## src/rtl/gray2bin_arb_pkg.sv

```systemverilog
// Shared types and helpers for the Gray-to-binary converter arbiter.
// Channel count and code width are fixed here so every file agrees on them.
package gray2bin_arb_pkg;

    localparam int MODULATION_ORDER = 16;
    localparam int NUM_CH           = 4;
    localparam int BW               = $clog2(MODULATION_ORDER);
    localparam int CH_W             = (NUM_CH > 1) ? $clog2(NUM_CH) : 1;

    typedef logic [CH_W-1:0] ch_t;

    typedef struct packed {
        logic vld;
        ch_t  ch;
    } tag_t;

    // First set bit of valid_vec scanning upward from ptr, wrapping.
    function automatic logic [NUM_CH-1:0] rr_pick(
        input logic [NUM_CH-1:0] valid_vec,
        input ch_t               ptr
    );
        logic [NUM_CH-1:0] grant;
        ch_t               idx;
        grant = '0;
        for (int k = NUM_CH - 1; k >= 0; k--) begin
            idx = ch_t'((int'(ptr) + k) % NUM_CH);
            if (valid_vec[idx]) begin
                grant      = '0;
                grant[idx] = 1'b1;
            end
        end
        return grant;
    endfunction

endpackage

```

## src/rtl/gray2bin_arb_rsp_fifo.sv

```systemverilog
// Per-channel response FIFO; head word is shown directly, zero when empty.
// A write is accepted while full if a pop happens in the same cycle.
module gray2bin_arb_rsp_fifo
    import gray2bin_arb_pkg::*;
#(
    parameter int DEPTH = 4
) (
    input  logic          clk,
    input  logic          rst,
    input  logic          i_wr,
    input  logic [BW-1:0] i_data,
    input  logic          i_rd,
    output logic          o_valid,
    output logic [BW-1:0] o_data
);

    localparam int AW = $clog2(DEPTH);
    localparam logic [AW:0] CNT_FULL = (AW + 1)'(DEPTH);

    logic [BW-1:0] r_mem [DEPTH];
    logic [AW-1:0] r_wr_ptr;
    logic [AW-1:0] r_rd_ptr;
    logic [AW:0]   r_count;
    logic          w_pop;
    logic          w_push;

    assign w_pop   = i_rd & (r_count != '0);
    assign w_push  = i_wr & ((r_count != CNT_FULL) | w_pop);
    assign o_valid = (r_count != '0);
    assign o_data  = o_valid ? r_mem[r_rd_ptr] : '0;

    always_ff @(posedge clk) begin
        if (w_push) begin
            r_mem[r_wr_ptr] <= i_data;
        end
    end

    always_ff @(posedge clk or posedge rst) begin
        if (rst) begin
            r_wr_ptr <= '0;
            r_rd_ptr <= '0;
            r_count  <= '0;
        end else begin
            if (w_push) begin
                r_wr_ptr <= r_wr_ptr + 1'b1;
            end
            if (w_pop) begin
                r_rd_ptr <= r_rd_ptr + 1'b1;
            end
            case ({w_push, w_pop})
                2'b10:   r_count <= r_count + 1'b1;
                2'b01:   r_count <= r_count - 1'b1;
                default: r_count <= r_count;
            endcase
        end
    end

endmodule

```

## src/rtl/gray2bin_arbiter.sv

```systemverilog
// Round-robin sharing of one pipelined gray2bin converter among NUM_CH channels,
// with a tag pipe steering results into credit-protected response FIFOs.
module gray2bin_arbiter
    import gray2bin_arb_pkg::*;
#(
    parameter int CONV_LATENCY = 5,
    parameter int RSP_DEPTH    = 4
) (
    input  logic                 clk,
    input  logic                 rst,
    input  logic [NUM_CH-1:0]    req_valid,
    input  logic [NUM_CH*BW-1:0] req_gray,
    output logic [NUM_CH-1:0]    req_ready,
    output logic                 conv_i_dv,
    output logic [BW-1:0]        conv_gray,
    input  logic                 conv_o_dv,
    input  logic [BW-1:0]        conv_binary,
    output logic [NUM_CH-1:0]    rsp_valid,
    output logic [NUM_CH*BW-1:0] rsp_binary,
    input  logic [NUM_CH-1:0]    rsp_ready,
    output logic                 err_tag
);

    localparam int CR_W = $clog2(RSP_DEPTH + 1);
    localparam logic [CR_W-1:0] CR_FULL = CR_W'(RSP_DEPTH);

    logic [CR_W-1:0]   r_credit [NUM_CH];
    ch_t               r_rr_ptr;
    logic              r_conv_dv;
    logic [BW-1:0]     r_conv_gray;
    logic              r_err;
    // Stage 0 runs alongside the issue register, so the last stage meets conv_o_dv.
    tag_t              r_tag [CONV_LATENCY+1];

    logic [NUM_CH-1:0] w_elig;
    logic [NUM_CH-1:0] w_grant;
    logic [NUM_CH-1:0] w_pop;
    logic [NUM_CH-1:0] w_fifo_wr;
    logic              w_xfer;
    ch_t               w_gnt_ch;
    logic [BW-1:0]     w_gnt_gray;
    tag_t              w_tag_out;
    logic              w_ret_ok;

    always_comb begin
        for (int i = 0; i < NUM_CH; i++) begin
            w_elig[i] = req_valid[i] & (r_credit[i] != '0);
        end
    end

    assign w_grant   = rr_pick(w_elig, r_rr_ptr);
    assign w_xfer    = |w_grant;
    assign req_ready = w_grant;

    always_comb begin
        w_gnt_ch   = '0;
        w_gnt_gray = '0;
        for (int i = 0; i < NUM_CH; i++) begin
            if (w_grant[i]) begin
                w_gnt_ch   = ch_t'(i);
                w_gnt_gray = req_gray[i*BW +: BW];
            end
        end
    end

    assign w_tag_out = r_tag[CONV_LATENCY];
    assign w_ret_ok  = conv_o_dv & w_tag_out.vld;
    assign w_pop     = rsp_valid & rsp_ready;

    always_comb begin
        for (int i = 0; i < NUM_CH; i++) begin
            w_fifo_wr[i] = w_ret_ok & (w_tag_out.ch == ch_t'(i));
        end
    end

    always_ff @(posedge clk or posedge rst) begin
        if (rst) begin
            r_rr_ptr    <= '0;
            r_conv_dv   <= 1'b0;
            r_conv_gray <= '0;
            r_err       <= 1'b0;
            for (int k = 0; k <= CONV_LATENCY; k++) begin
                r_tag[k] <= '0;
            end
            for (int i = 0; i < NUM_CH; i++) begin
                r_credit[i] <= CR_FULL;
            end
        end else begin
            r_conv_dv <= w_xfer;
            if (w_xfer) begin
                r_conv_gray <= w_gnt_gray;
                r_rr_ptr    <= (w_gnt_ch == ch_t'(NUM_CH - 1)) ? '0 : w_gnt_ch + 1'b1;
            end
            r_tag[0] <= '{vld: w_xfer, ch: w_gnt_ch};
            for (int k = 1; k <= CONV_LATENCY; k++) begin
                r_tag[k] <= r_tag[k-1];
            end
            if (conv_o_dv != w_tag_out.vld) begin
                r_err <= 1'b1;
            end
            for (int i = 0; i < NUM_CH; i++) begin
                case ({w_grant[i], w_pop[i]})
                    2'b10:   r_credit[i] <= r_credit[i] - 1'b1;
                    2'b01:   r_credit[i] <= r_credit[i] + 1'b1;
                    default: r_credit[i] <= r_credit[i];
                endcase
            end
        end
    end

    assign conv_i_dv = r_conv_dv;
    assign conv_gray = r_conv_gray;
    assign err_tag   = r_err;

    for (genvar gi = 0; gi < NUM_CH; gi++) begin : g_rsp
        gray2bin_arb_rsp_fifo #(
            .DEPTH (RSP_DEPTH)
        ) u_fifo (
            .clk     (clk),
            .rst     (rst),
            .i_wr    (w_fifo_wr[gi]),
            .i_data  (conv_binary),
            .i_rd    (rsp_ready[gi]),
            .o_valid (rsp_valid[gi]),
            .o_data  (rsp_binary[gi*BW +: BW])
        );
    end

endmodule

```

## config.mk

```make
export PLATFORM = asap7
export DESIGN_NAME = gray2bin_arbiter
export DESIGN_NICKNAME = d
export VERILOG_FILES = /design/src/rtl/gray2bin_arb_pkg.sv /design/src/rtl/gray2bin_arb_rsp_fifo.sv /design/src/rtl/gray2bin_arbiter.sv
export SDC_FILE = /design/constraint.sdc
export NUM_CORES = 1
export LEC_CHECK = 0
export BUFFER_PORTS_ARGS = -buffer_cell BUFx2_ASAP7_75t_R
export CAP_MARGIN = 30
export CORE_UTILIZATION = 25
export CORNER = WC
export DETAILED_ROUTE_END_ITERATION = 10
export PLACE_DENSITY = 0.52
export SLEW_MARGIN = 25
export SYNTH_ARGS = -nofsm -noshare
export SYNTH_HDL_FRONTEND = slang
export SYNTH_HIERARCHICAL = 1
export SYNTH_MINIMUM_KEEP_SIZE = 0
export SYNTH_SLANG_ARGS = --single-unit
```

## constraint.sdc

```tcl
# times in ps, capacitances in fF
create_clock -name clk -period 730 [get_ports clk]
set_input_delay 73 -clock clk [delete_from_list [all_inputs] [get_ports clk]]
set_output_delay 73 -clock clk [all_outputs]
set_load 2 [all_outputs]
```

Word-level counts from Yosys, hierarchy flattened
Memories as Yosys holds them, arrays and structs flattened.
Cells that the tools add are included.
{ "word_totals": {"regBits": 65, "ramBits": 64, "inputBits": 31, "out_inout_bits": 30, "elab_cells": 188, "memories": 4} }
{ "memory_table": {"columns": ["name", "words", "word_bits", "rd", "rd_ports_with_merged_regs", "wr", "line_no", "text"], "rows": [
  ["g_rsp[0].u_fifo.r_mem", 4, 4, 1, 0, 1, "gray2bin_arb_rsp_fifo.sv:20", "logic [BW-1:0] r_mem [DEPTH];"],
  ["g_rsp[1].u_fifo.r_mem", 4, 4, 1, 0, 1, "gray2bin_arb_rsp_fifo.sv:20", null],
  ["g_rsp[2].u_fifo.r_mem", 4, 4, 1, 0, 1, "gray2bin_arb_rsp_fifo.sv:20", null],
  ["g_rsp[3].u_fifo.r_mem", 4, 4, 1, 0, 1, "gray2bin_arb_rsp_fifo.sv:20", null]
]} }
{ "op_classes": {"n_addsub": 28, "order_cmp": 8, "eq_ne": 25, "muxes": 48, "n_bitwise": 22, "reduce_logical": 22} }
{ "op_table": {"columns": ["cell", "count"], "rows": [
  ["2-to-1 mux 4 bit", 12],
  ["case mux 3 bit (2 select lines)", 8],
  ["adder 3 x 1 -> 3 bit (second input constant)", 8],
  ["nonzero test 3 bit", 8],
  ["subtractor 3 x 1 -> 3 bit (second input constant)", 8],
  ["equality test 2 bit (second input constant)", 11],
  ["adder 2 x 1 -> 2 bit (second input constant)", 10],
  ["equality test 2 x 1 -> 1 bit (second input constant)", 9],
  ["bitwise AND 1 bit", 17],
  ["2-to-1 mux 1 bit", 17],
  ["nonzero test 2 bit", 8],
  ["less-than comparator 2 x 3 -> 1 bit (second input constant)", 4],
  ["inequality test 3 bit (second input constant)", 4],
  ["binary-select mux 1 bit (select 2 bit)", 4],
  ["demux 1 bit (select 2 bit)", 4],
  [">= comparator 2 x 1 -> 1 bit (second input constant)", 4],
  ["2-to-1 mux 2 bit", 3],
  ["adder 2 bit (second input constant)", 2],
  ["bitwise AND 4 bit", 1],
  ["logical AND 1 bit", 4],
  ["bitwise OR 1 bit", 4],
  ["OR reduction 4 bit", 1],
  ["logical NOT 2 bit", 1],
  ["inequality test 1 bit", 1]
]} }

Longest topological paths before layout
Gate-level depths: netlist (run 1).
{ "logic_depth": {"depth_word": 14, "ltp_mapped": 12, "ltp_nobuf": 11} }

Hierarchy
Netlist (run 1), hierarchy kept.
{ "modules_own_cells": {"columns": ["module", "instances", "cells_each", "area_per_inst_um2", "seq_area_each_um2"], "rows": [
  ["gray2bin_arb_rsp_fifo at g_rsp[0].u_fifo ...", 2, 146, 18.371, 7.319],
  ["gray2bin_arb_rsp_fifo at g_rsp[2].u_fifo ...", 2, 142, 18.225, 7.319],
  ["gray2bin_arbiter", 1, 186, 28.591, 14.026]
]} }

Worst setup path before layout (run 1)
No wires, ideal clock.
{ "synth_timing": {"path_type": "reg2reg", "start": "register r_credit[10] (netlist name)", "end": "register r_credit[8] (netlist name)", "setup_time_ps": 34.3, "arrival_time_ps": 510.0, "t_required_ps": 695.7, "setup_slack_ps": 185.7, "path_stages_with_launch": 11, "path_buffers": 0, "period_less_slack_ps": 544.3, "cell_sequence": "DFFASRHQNx1 > NAND3x2 > AO22x2 > AOI211x1 > AO21x1 > INVx1 > FAx1 > INVx1 > AND4x1 > AO21x1 > XNOR2x2"} }
{ "synth_via": {"elab_chain_cells": 10, "word_cells_on_any_way": 18, "classes_between": "2 x eq/ne; 13 x mux; 1 x bitwise; 2 x reduce/logical"} }
{ "synth_rtl": {"columns": ["item", "line_no", "text"], "rows": [
  ["from (decl)", "gray2bin_arbiter.sv:27", "logic [CR_W-1:0] r_credit [NUM_CH];"],
  ["from (signal, indexed assignment)", "gray2bin_arbiter.sv:103", "2'b10: r_credit[i] <= r_credit[i] - 1'b1;"],
  ["from (signal, indexed assignment)", "gray2bin_arbiter.sv:104", "2'b01: r_credit[i] <= r_credit[i] + 1'b1;"],
  ["from (signal, indexed assignment)", "gray2bin_arbiter.sv:105", "default: r_credit[i] <= r_credit[i];"],
  ["nonzero test 3 bit (*)", "gray2bin_arbiter.sv:47", "w_elig[i] = req_valid[i] & (r_credit[i] != '0);"],
  ["bitwise AND 1 bit (*)", "gray2bin_arbiter.sv:47", null],
  ["binary-select mux 1 bit (select 2 bit)", "gray2bin_arb_pkg.sv:27", "if (valid_vec[idx]) begin"],
  ["2-to-1 mux 1 bit (implied by the code)", "gray2bin_arb_pkg.sv:27", null],
  ["2-to-1 mux 4 bit (3 in series)", "gray2bin_arb_pkg.sv:27", null],
  ["2-to-1 mux 4 bit (*)", "gray2bin_arb_pkg.sv:27", null],
  ["equality test 2 x 1 -> 1 bit or equality test 2 bit (tied branches)", "gray2bin_arbiter.sv:102", "case ({w_grant[i], w_pop[i]})"],
  ["case mux 3 bit (2 select lines) or nonzero test 2 bit (tied branches)", null, null]
]} }
Every way passes the cells marked *; elsewhere a longest branch is shown, timed or not. The select of a mux whose other input is x is not followed.
A chain may end at the register's enable or synchronous reset.

Worst setup path in the final report (run 1)
{ "layout_timing": {"start": "register r_credit[9] (netlist name)", "end": "output req_ready[1]"} }
{ "layout_via": {"elab_chain_cells": 8, "word_cells_on_any_way": 14, "classes_between": "12 x mux; 1 x bitwise; 1 x reduce/logical"} }
{ "layout_rtl": {"columns": ["item", "line_no", "text"], "rows": [
  ["nonzero test 3 bit (*)", "gray2bin_arbiter.sv:47", null],
  ["bitwise AND 1 bit (*)", "gray2bin_arbiter.sv:47", null],
  ["binary-select mux 1 bit (select 2 bit)", "gray2bin_arb_pkg.sv:27", null],
  ["2-to-1 mux 1 bit (implied by the code)", "gray2bin_arb_pkg.sv:27", null],
  ["2-to-1 mux 4 bit (3 in series)", "gray2bin_arb_pkg.sv:27", null],
  ["2-to-1 mux 4 bit (*)", "gray2bin_arb_pkg.sv:27", null],
  ["to (decl)", "gray2bin_arbiter.sv:13", "output logic [NUM_CH-1:0] req_ready,"]
]} }
Marked as above.

==> results.sh, run 1 <==
export IMPL_status="completed"
export IMPL_syn_inst=762
export IMPL_postSynthAreaPerCell_sq_um=0.134
export IMPL_maxCapViolations=0
export IMPL_synth_fa_ha_area_share_pct=0.201
export IMPL_ys_ff_latch=129
export IMPL_fp_dieH_microns=22.2
export IMPL_period_share_pct=86.5
export IMPL_start_util_pct=25.3
export IMPL_synth_top_flop_cell="DFFASRHQNx1"
export IMPL_setup_viol=0
export IMPL_critical_path_class="flip-flop to output port"
export IMPL_grt_pass1_vias=6183
export IMPL_wl_per_cell_microns=1.89
export IMPL_hp_class="primary input to asynchronous set/reset pin"
export IMPL_path_max_fanout=9
export IMPL_grt_first_pass_wirelength_microns=3060
export IMPL_layout_common_cells="INVx1 (122), AND3x1 (82), BUFx2 (67), DFFASRHQNx1 (65), TIEHIx1 (65)"
export IMPL_ctsHoldBuffers=5
export IMPL_postPlaceCellArea_sq_um=109
export IMPL_ctsResizeCount=0
export IMPL_first_iter_violations=159
export IMPL_die_w_microns=22.2
export IMPL_tightest_slew_ps=223
export IMPL_clk_path_buf_depth=2
export IMPL_yosys_top_cells_area="DFFASRHQNx1 (24%), DFFHQNx1 (18%), AND3x1 (7.0%), INVx1 (5.3%), XNOR2x2 (4.7%)"
export IMPL_relSlewSlack_pct=30.2
export IMPL_fp_row_count=74
export IMPL_clock_latency_ps=127
export IMPL_syn_area_sq_um=102
export IMPL_grt_max_degree=26
export IMPL_fmax_ghz=1.58
export IMPL_clkSinkCount=129
export IMPL_yosysTopAreaCellShare_pct=24.2
export IMPL_slew_violations=0
export IMPL_place_gp_congestion=0.528
export IMPL_n_antenna_cell=0
export IMPL_stdcell_area_sq_um=116
export IMPL_yosysSeqAreaShare_pct=42.5
export IMPL_nets=901
export IMPL_fin_setup_tns_ps=0
export IMPL_yosysTopAreaCell="DFFASRHQNx1"
export IMPL_synth_simple_area_share_pct=21.7
export IMPL_finalClockSkew_ps=9.06
export IMPL_drive_above_1_share_pct=34.1
export IMPL_port_buffers=60
export IMPL_post_dp_hpwl_microns=1390
export IMPL_cellPowerDensity_nw_per_um2=7570
export IMPL_synth_warnings=36
export IMPL_ant_nets=0
export IMPL_htree_levels=4
export IMPL_syn2layout_area_growth_pct=13.7
export IMPL_fin_crit_ps=631
export IMPL_end_kind="output port"
export IMPL_postCtsSetupBuffers=0
export IMPL_worstPathRequired_ps=657
export IMPL_num_vias=6858
export IMPL_rsz0062_at_grt="false"
export IMPL_synth_distinct_cells=40
export IMPL_final_common_cell="INVx1"
export IMPL_totalPowerFinal_uw=876
export IMPL_whs_ps=6.43
export IMPL_synth_compound_area_share_pct=20.7
export IMPL_power_leakage_uw=1.25
export IMPL_grt_usage_pct=4.91
export IMPL_finalWirelength_microns=1940
export IMPL_core_area_sq_um=402
export IMPL_ir_drop_uv=1980
export IMPL_ios=61
export IMPL_dieArea_sq_um=492
export IMPL_drc=0
export IMPL_clock_root_buffer="BUFx4"
export IMPL_clkTransAtPathRegs_ps=26
export IMPL_synth_comb_area_leader="simple AND/OR/NAND/NOR gates"
export IMPL_synth_xor_area_share_pct=4.73
export IMPL_cts_buffers=17
export IMPL_cts_tree="built"
export IMPL_viasPerCell=6.66
export IMPL_hold_viol=0
export IMPL_grt_overflow=0
export IMPL_drt_first_pass_iters=4
export IMPL_start_kind="flip-flop"
export IMPL_critPathArrivalTime_ps=558
export IMPL_synthArstFlopShare_pct=50.4
## layer usage
metal	vias to the layer above	part of all wire, %	routed length, microns	GRT usage, %
M7	-	0	0	0
M6	0	0	0	0
M5	0	2.1	41	1.33
M4	36	7.6	147	1.99
M3	270	46	902	8.98
M2	3840	44	851	11.9
M1	2712	-	-	-
## worst max-delay path, stage by stage (launching register included)
cell,delay (ps)
DFFASRHQNx1,133
NAND3x2,53
AO22x2,45
AOI211x1,81
NAND2x1,52
INVx1,28
BUFx2,40
## metrics by stage
stage	instances	setup slack [ps]	util, %
final	1030	98.6	28.8
after global routing	1030	70.8	28.8
after CTS	1030	93.9	28.8
after detailed placement	993	142	27.1
after global placement	993	143	27.1
after floorplan	822	186	-
## where the power goes
part	total [uW]	internal (uW)	switching (uW)
clock	205	135	70.5
combinational	317	176	140
sequential	353	286	67.3
## cell usage after synthesis, types with 5 or more instances
library cell  count
NOR2x1           21
NAND2x2          11
DFFHQNx1         64
XNOR2x2          30
AOI21x1          17
AO21x2           38
AND3x1           82
BUFx2            18
OA211x2          37
OA21x2           46
OR3x1            33
AND4x1            9
BUFx3             8
NAND2x1          41
INVx1           123
AND2x2            8
BUFx6f            6
DFFASRHQNx1      65
TIEHIx1           5
AO32x1           13
AO21x1           32
INVx2            10
## cell families (layout without fill, tap and decap cells)
| family | after synthesis | after routing |
|---|---|---|
| flops | 129 | 129 |
| simple gates | 230 | 230 |
| compound gates | 196 | 196 |
| buf+inv | 171 | 231 |
| other cells | 5 | 65 |
| fa+ha+maj | 1 | 1 |
| xor+xnor | 30 | 30 |
## path summary, 6_finish.rpt
check | start | end | slack [ps] | cells after the start
worst max-delay path | r_credit[9] | req_ready[1] | 99 | 6
worst min-delay path | rst | g_rsp[3].u_fifo/r_count[0] | 6 | 3
worst max register to register | r_credit[9] | r_credit[8] | 137 | 10
worst min register to register | r_tag[11] | r_tag[8] | 61 | 1
max in group asynchronous | rst | r_credit[2] | 513 | 4
min in group clk | conv_o_dv | err_tag | 7 | 4
## registers in the layout, summed over array words and instances (netlist names)
name / cells
g_rsp.u_fifo/r_mem: 64
r_tag: 18
g_rsp.u_fifo/r_count: 12
r_credit: 12
g_rsp.u_fifo/r_rd_ptr: 8
g_rsp.u_fifo/r_wr_ptr: 8
conv_gray: 4
r_rr_ptr: 2
err_tag: 1
## area by class of cell
cell class / instances / area, sq um
Fill cell: 1831 / 287
Multi-Input combinational cell: 457 / 48.1
Sequential cell: 129 / 43.3
Inverter: 133 / 5.98
Clock buffer: 26 / 5.77
Timing Repair Buffer: 66 / 4.81
Tap cell: 148 / 4.32
Tie cell: 65 / 2.84
Clock inverter: 6 / 0.569
(Power assumes the default switching activity.)
==> run 2, diff against run 1 <==
PLACE_DENSITY = not set   (was 0.52)
clock period = 619 ps   (was 730 ps; I/O delays follow)
==> results.sh, run 2 (synthesis gave the netlist of run 1 again) <==
export IMPL_status="completed"
export IMPL_first_iter_violations=231
export IMPL_crit_path_top_delay_cell="DFFASRHQNx1"
export IMPL_start_util_pct=25.3
export IMPL_fin_crit_ps=597
export IMPL_tightest_slew_ps=214
export IMPL_syn2layout_area_growth_pct=15.4
export IMPL_setup_viol=0
export IMPL_final_common_cell="INVx1"
export IMPL_clkTransAtPathRegs_ps=22
export IMPL_crit_buf_inv=3
export IMPL_rsz0062_at_grt="true"
export IMPL_drc=0
export IMPL_fp_row_count=74
export IMPL_hp_class="primary input to flip-flop"
export IMPL_critPathArrivalTime_ps=535
export IMPL_cts_buffers=17
export IMPL_top_register="g_rsp.u_fifo/r_mem"
export IMPL_slew_violations=0
export IMPL_crit_chain="NAND3x1, AND4x1, AOI211x1, BUFx2, NAND2x1, INVx1, BUFx2"
export IMPL_num_vias=6807
export IMPL_m4_length_microns=161
export IMPL_end_kind="output port"
export IMPL_period_share_pct=96.5
export IMPL_fmax_ghz=1.67
export IMPL_dp_slack_ps=78.1
export IMPL_layout_common_cells="INVx1 (122), BUFx2 (89), AND3x1 (82), DFFASRHQNx1 (65), TIEHIx1 (65)"
export IMPL_clkPwrFrac_pct=22.2
export IMPL_port_buffers=60
export IMPL_cts_tree="built"
export IMPL_finalClockSkew_ps=7.30
export IMPL_clock_latency_ps=124
export IMPL_largest_register_ff_count=64
export IMPL_switching_power_uw=326
export IMPL_fp_dieH_microns=22.2
export IMPL_seqPwrFrac_pct=40.4
export IMPL_maxCapViolations=0
export IMPL_grt_usage_pct=4.79
export IMPL_whs_ps=13.8
export IMPL_power_switching_share_pct=31.7
export IMPL_cellPowerDensity_nw_per_um2=8750
export IMPL_drt_m2_wl_microns=834
export IMPL_fin_ws_ps=21.9
export IMPL_grt_first_pass_wirelength_microns=3000
export IMPL_ant_nets=0
export IMPL_clkSinkCount=129
export IMPL_r2r_start="r_credit[3]"
export IMPL_wl_per_cell_microns=1.80
export IMPL_n_antenna_cell=0
export IMPL_power_leakage_uw=1.27
export IMPL_ir_drop_uv=3000
export IMPL_clock_root_buffer="BUFx4"
export IMPL_finalWirelength_microns=1900
export IMPL_critical_path_class="flip-flop to output port"
export IMPL_die_w_microns=22.2
export IMPL_post_dp_hpwl_microns=1370
export IMPL_path_delay_family="simple AND/OR/NAND/NOR gates"
export IMPL_viasPerCell=6.46
export IMPL_core_area_sq_um=402
export IMPL_place_gp_congestion=0.541
export IMPL_clk_path_buf_depth=2
export IMPL_grt_max_degree=32
export IMPL_dieArea_sq_um=492
export IMPL_htree_levels=4
export IMPL_path_max_fanout=8
export IMPL_ios=61
export IMPL_p_int_uw=701
export IMPL_nets=925
export IMPL_critPathMaxStageDelay_ps=118
export IMPL_worstPathRequired_ps=557
export IMPL_grt_overflow=0
export IMPL_drt_first_pass_iters=4
export IMPL_drive_above_1_share_pct=36.0
export IMPL_hold_viol=0
export IMPL_grt_pass1_vias=6057
export IMPL_start_kind="flip-flop"
export IMPL_hold_start="conv_binary[1]"
export IMPL_crit_top_cell="BUFx2"
export IMPL_wl_m3_microns=857
export IMPL_reg_largest_list="g_rsp.u_fifo/r_mem: 64 flops, r_tag: 18 flops"
export IMPL_relSlewSlack_pct=33.1
export IMPL_critPathLaunch="r_credit[3]"
export IMPL_power_frac_comb_pct=37.4
## run 2: repair_timing
action                     4_1_cts  5_1_grt
resized for setup                0        1
hold endpoints to repair        37        4
hold buffers                    12        4
setup endpoints to repair        0        2
setup buffers                    0        5
## run 2: path summary, 6_finish.rpt
kind	endpoint	slack, ps	cells after the start
worst min-delay path	g_rsp[2].u_fifo/r_mem[2][1]	14	2
worst max register to register	r_credit[8]	84	10
worst min register to register	r_tag[9]	62	1
min in group asynchronous	r_tag[3]	24	4
worst max-delay path	req_ready[1]	22	7
max in group asynchronous	r_credit[8]	446	6
## run 2: per-layer routing
metal,part of all wire [%],track usage (%)
M7,0,0
M6,0,0
M5,2.2,1.44
M4,8.5,1.74
M3,45,8.64
M2,44,11.8
## run 2: final cells by class
class	instances	area (sq um)
tie cells	65	2.84
repair buffers	90	6.77
multi-input cells	457	48.3
well taps	148	4.32
clock inverters	6	0.437
fillers	1803	285
inverters	133	5.98
clock buffers	26	5.53
flip-flops and latches	129	43.3
## run 2: power by group through the flow
stage | registers, uW | logic, uW | clock network [uW]
floorplan | 393 | 361 | 0
global placement | 420 | 375 | 0
detailed placement | 421 | 377 | 0
CTS | 416 | 380 | 231
global route | 422 | 406 | 238
finish | 415 | 385 | 228
## run 2: worst reg2reg max path: stages, from the launching register on
cell and delay [ps]:
DFFASRHQNx1 118, NAND3x1 58, AND4x1 65, AOI211x1 28
AO21x1 48, INVx1 24, FAx1 33, INVx1 23
AND4x1 45, AO21x1 28, XNOR2x2 34
## run 2: through the flow
| step | instances | cell area [sq um] | utilization, % | power (uW) | TNS, ps |
|---|---|---|---|---|---|
| 2_1_floorplan | 822 | 104 | - | 753 | 0 |
| 3_3_place_gp | 999 | 109 | 27.2 | 796 | 0 |
| 3_5_place_dp | 999 | 109 | 27.2 | 799 | 0 |
| 4_1_cts | 1043 | 116 | 28.9 | 1030 | 0 |
| 5_1_grt | 1054 | 117 | 29.2 | 1070 | -3.08 |
| 6_report | 1054 | 117 | 29.2 | 1030 | 0 |
==> run 3, diff against run 2 <==
CORE_ASPECT_RATIO = 0.75   (was not set)
==> results.sh, run 3 (synthesis gave the netlist of run 1 again) <==
export IMPL_status="completed"
export IMPL_clock_latency_ps=114
export IMPL_reg_largest_list="g_rsp.u_fifo/r_mem: 64 flops, r_tag: 18 flops"
export IMPL_clkPwrFrac_pct=25.8
export IMPL_final_core_util_pct=29.0
export IMPL_ios=61
export IMPL_period_share_pct=95.8
export IMPL_drc=0
export IMPL_fin_crit_ps=593
export IMPL_cellPowerDensity_nw_per_um2=9210
export IMPL_ant_nets=0
export IMPL_relSlewSlack_pct=32.3
export IMPL_syn2layout_area_growth_pct=14.5
export IMPL_end_kind="output port"
export IMPL_drt_first_pass_iters=4
export IMPL_place_gp_congestion=0.545
export IMPL_critical_path_class="flip-flop to output port"
export IMPL_wl_per_cell_microns=1.92
export IMPL_worstPathRequired_ps=557
export IMPL_cts_tree="built"
export IMPL_first_iter_violations=260
export IMPL_finalClockSkew_ps=9.64
export IMPL_post_dp_hpwl_microns=1410
export IMPL_nets=906
export IMPL_grt_overflow=0
export IMPL_drive_above_1_share_pct=34.5
export IMPL_tightest_slew_ps=217
export IMPL_fmax_ghz=1.69
export IMPL_clock_root_buffer="BUFx8"
export IMPL_setup_viol=0
export IMPL_crit_chain="NAND3x1, AND4x1, AOI211x1, BUFx2, NAND2x1, INVx1, BUFx2"
export IMPL_grt_pass1_vias=6170
export IMPL_ir_drop_uv=2270
export IMPL_crit_top_cell="BUFx2"
export IMPL_clkTransAtPathRegs_ps=17
export IMPL_rsz0062_at_grt="false"
export IMPL_grt_first_pass_wirelength_microns=3110
export IMPL_n_antenna_cell=0
export IMPL_num_vias=6883
export IMPL_seqPwrFrac_pct=39.0
export IMPL_power_leakage_uw=1.28
export IMPL_power_frac_comb_pct=35.2
export IMPL_grt_usage_pct=4.92
export IMPL_finalWirelength_microns=1950
export IMPL_start_util_pct=25.4
export IMPL_fin_setup_tns_ps=0
export IMPL_path_max_fanout=8
export IMPL_nFillCells=1761
export IMPL_dieArea_sq_um=493
export IMPL_clkSinkCount=129
export IMPL_layout_common_cells="INVx1 (122), AND3x1 (82), BUFx2 (73), DFFASRHQNx1 (65), TIEHIx1 (65)"
export IMPL_clk_path_buf_depth=2
export IMPL_critPathArrivalTime_ps=531
export IMPL_path_delay_family="simple AND/OR/NAND/NOR gates"
export IMPL_maxCapViolations=0
export IMPL_ctsResizeCount=0
export IMPL_largest_register_ff_count=64
export IMPL_core_area_sq_um=401
export IMPL_htree_levels=4
export IMPL_cts_buffers=17
export IMPL_die_w_microns=25.3
export IMPL_viasPerCell=6.78
export IMPL_fp_row_count=64
export IMPL_critPathMaxStageDelay_ps=115
export IMPL_p_int_uw=735
export IMPL_fp_dieH_microns=19.5
export IMPL_port_buffers=60
export IMPL_top_register="g_rsp.u_fifo/r_mem"
export IMPL_grt_max_degree=24
export IMPL_crit_buf_inv=3
export IMPL_power_switching_share_pct=31.4
export IMPL_final_common_cell="INVx1"
export IMPL_crit_path_top_delay_cell="DFFASRHQNx1"
export IMPL_hold_viol=0
export IMPL_multiInputGateArea_sq_um=48.1
export IMPL_ff_latch_area_sq_um=43.3
export IMPL_slew_violations=0
export IMPL_hp_class="primary input to flip-flop"
export IMPL_start_kind="flip-flop"
export IMPL_switching_power_uw=337
## run 3: area by class of cell
| cell class | count | area share, % |
|---|---|---|
| timing repair buffer | 71 | 4.44 |
| sequential | 129 | 37.2 |
| tap | 128 | 3.20 |
| clock inverter | 6 | 0.413 |
| multi-input combinational | 457 | 41.3 |
| inverter | 133 | 5.13 |
| clock buffer | 26 | 5.91 |
| tie | 65 | 2.44 |
## run 3: power by group through the flow
stage               Combinational, uW  Sequential [uW]  Clock (uW)
floorplan                         361              393           0
global placement                  374              422           0
detailed placement                375              424           0
CTS                               377              419         280
global route                      400              426         288
finish                            377              418         277
## run 3: what timing repair did
item | in CTS | in global routing
setup endpoints to repair | 0 | 1
hold endpoints to repair | 30 | 0
hold buffers | 3 | 0
setup buffers | 0 | 1
## run 3: path summary, 6_finish.rpt
kind	from	to	slack [ps]	depth (start not counted)
min reg2reg	r_tag[14]	r_tag[11]	61	1
max reg2reg	r_credit[4]	r_credit[8]	82	10
min	rsp_ready[1]	g_rsp[1].u_fifo/r_rd_ptr[0]	6	3
max	r_credit[4]	req_ready[1]	26	7
max in group asynchronous	rst	err_tag	432	4
min in group asynchronous	rst	g_rsp[3].u_fifo/r_count[2]	15	3
## run 3: per-stage QoR
step	hold WS [ps]	instance area [sq um]	setup WS (ps)	total power, uW	cells
2_1_floorplan	56.4	104	74.7	753	822
3_3_place_gp	67.3	109	90.2	796	979
3_5_place_dp	68.6	109	83.1	799	979
4_1_cts	1.39	116	15.6	1080	1014
5_1_grt	3.54	117	4.29	1110	1015
6_report	5.55	117	26.1	1070	1015
## run 3: layer usage
metal | part of all wire [%] | vias up | wire, microns | global-route usage [%]
M1 | - | 2722 | - | -
M2 | 47 | 3772 | 924 | 13.1
M3 | 42 | 354 | 809 | 8.00
M4 | 9.3 | 33 | 181 | 1.78
M5 | 1.7 | 2 | 33 | 1.47
M6 | 0 | 0 | 0 | 0
M7 | 0 | - | 0 | 0
## run 3: worst register-to-register path, stage by stage (launching register included)
cell	delay (ps)
DFFASRHQNx1	115
NAND3x1	62
AND4x1	66
AOI211x1	27
AO21x1	48
INVx1	25
FAx1	34
INVx1	22
AND4x1	43
AO21x1	27
XNOR2x2	34
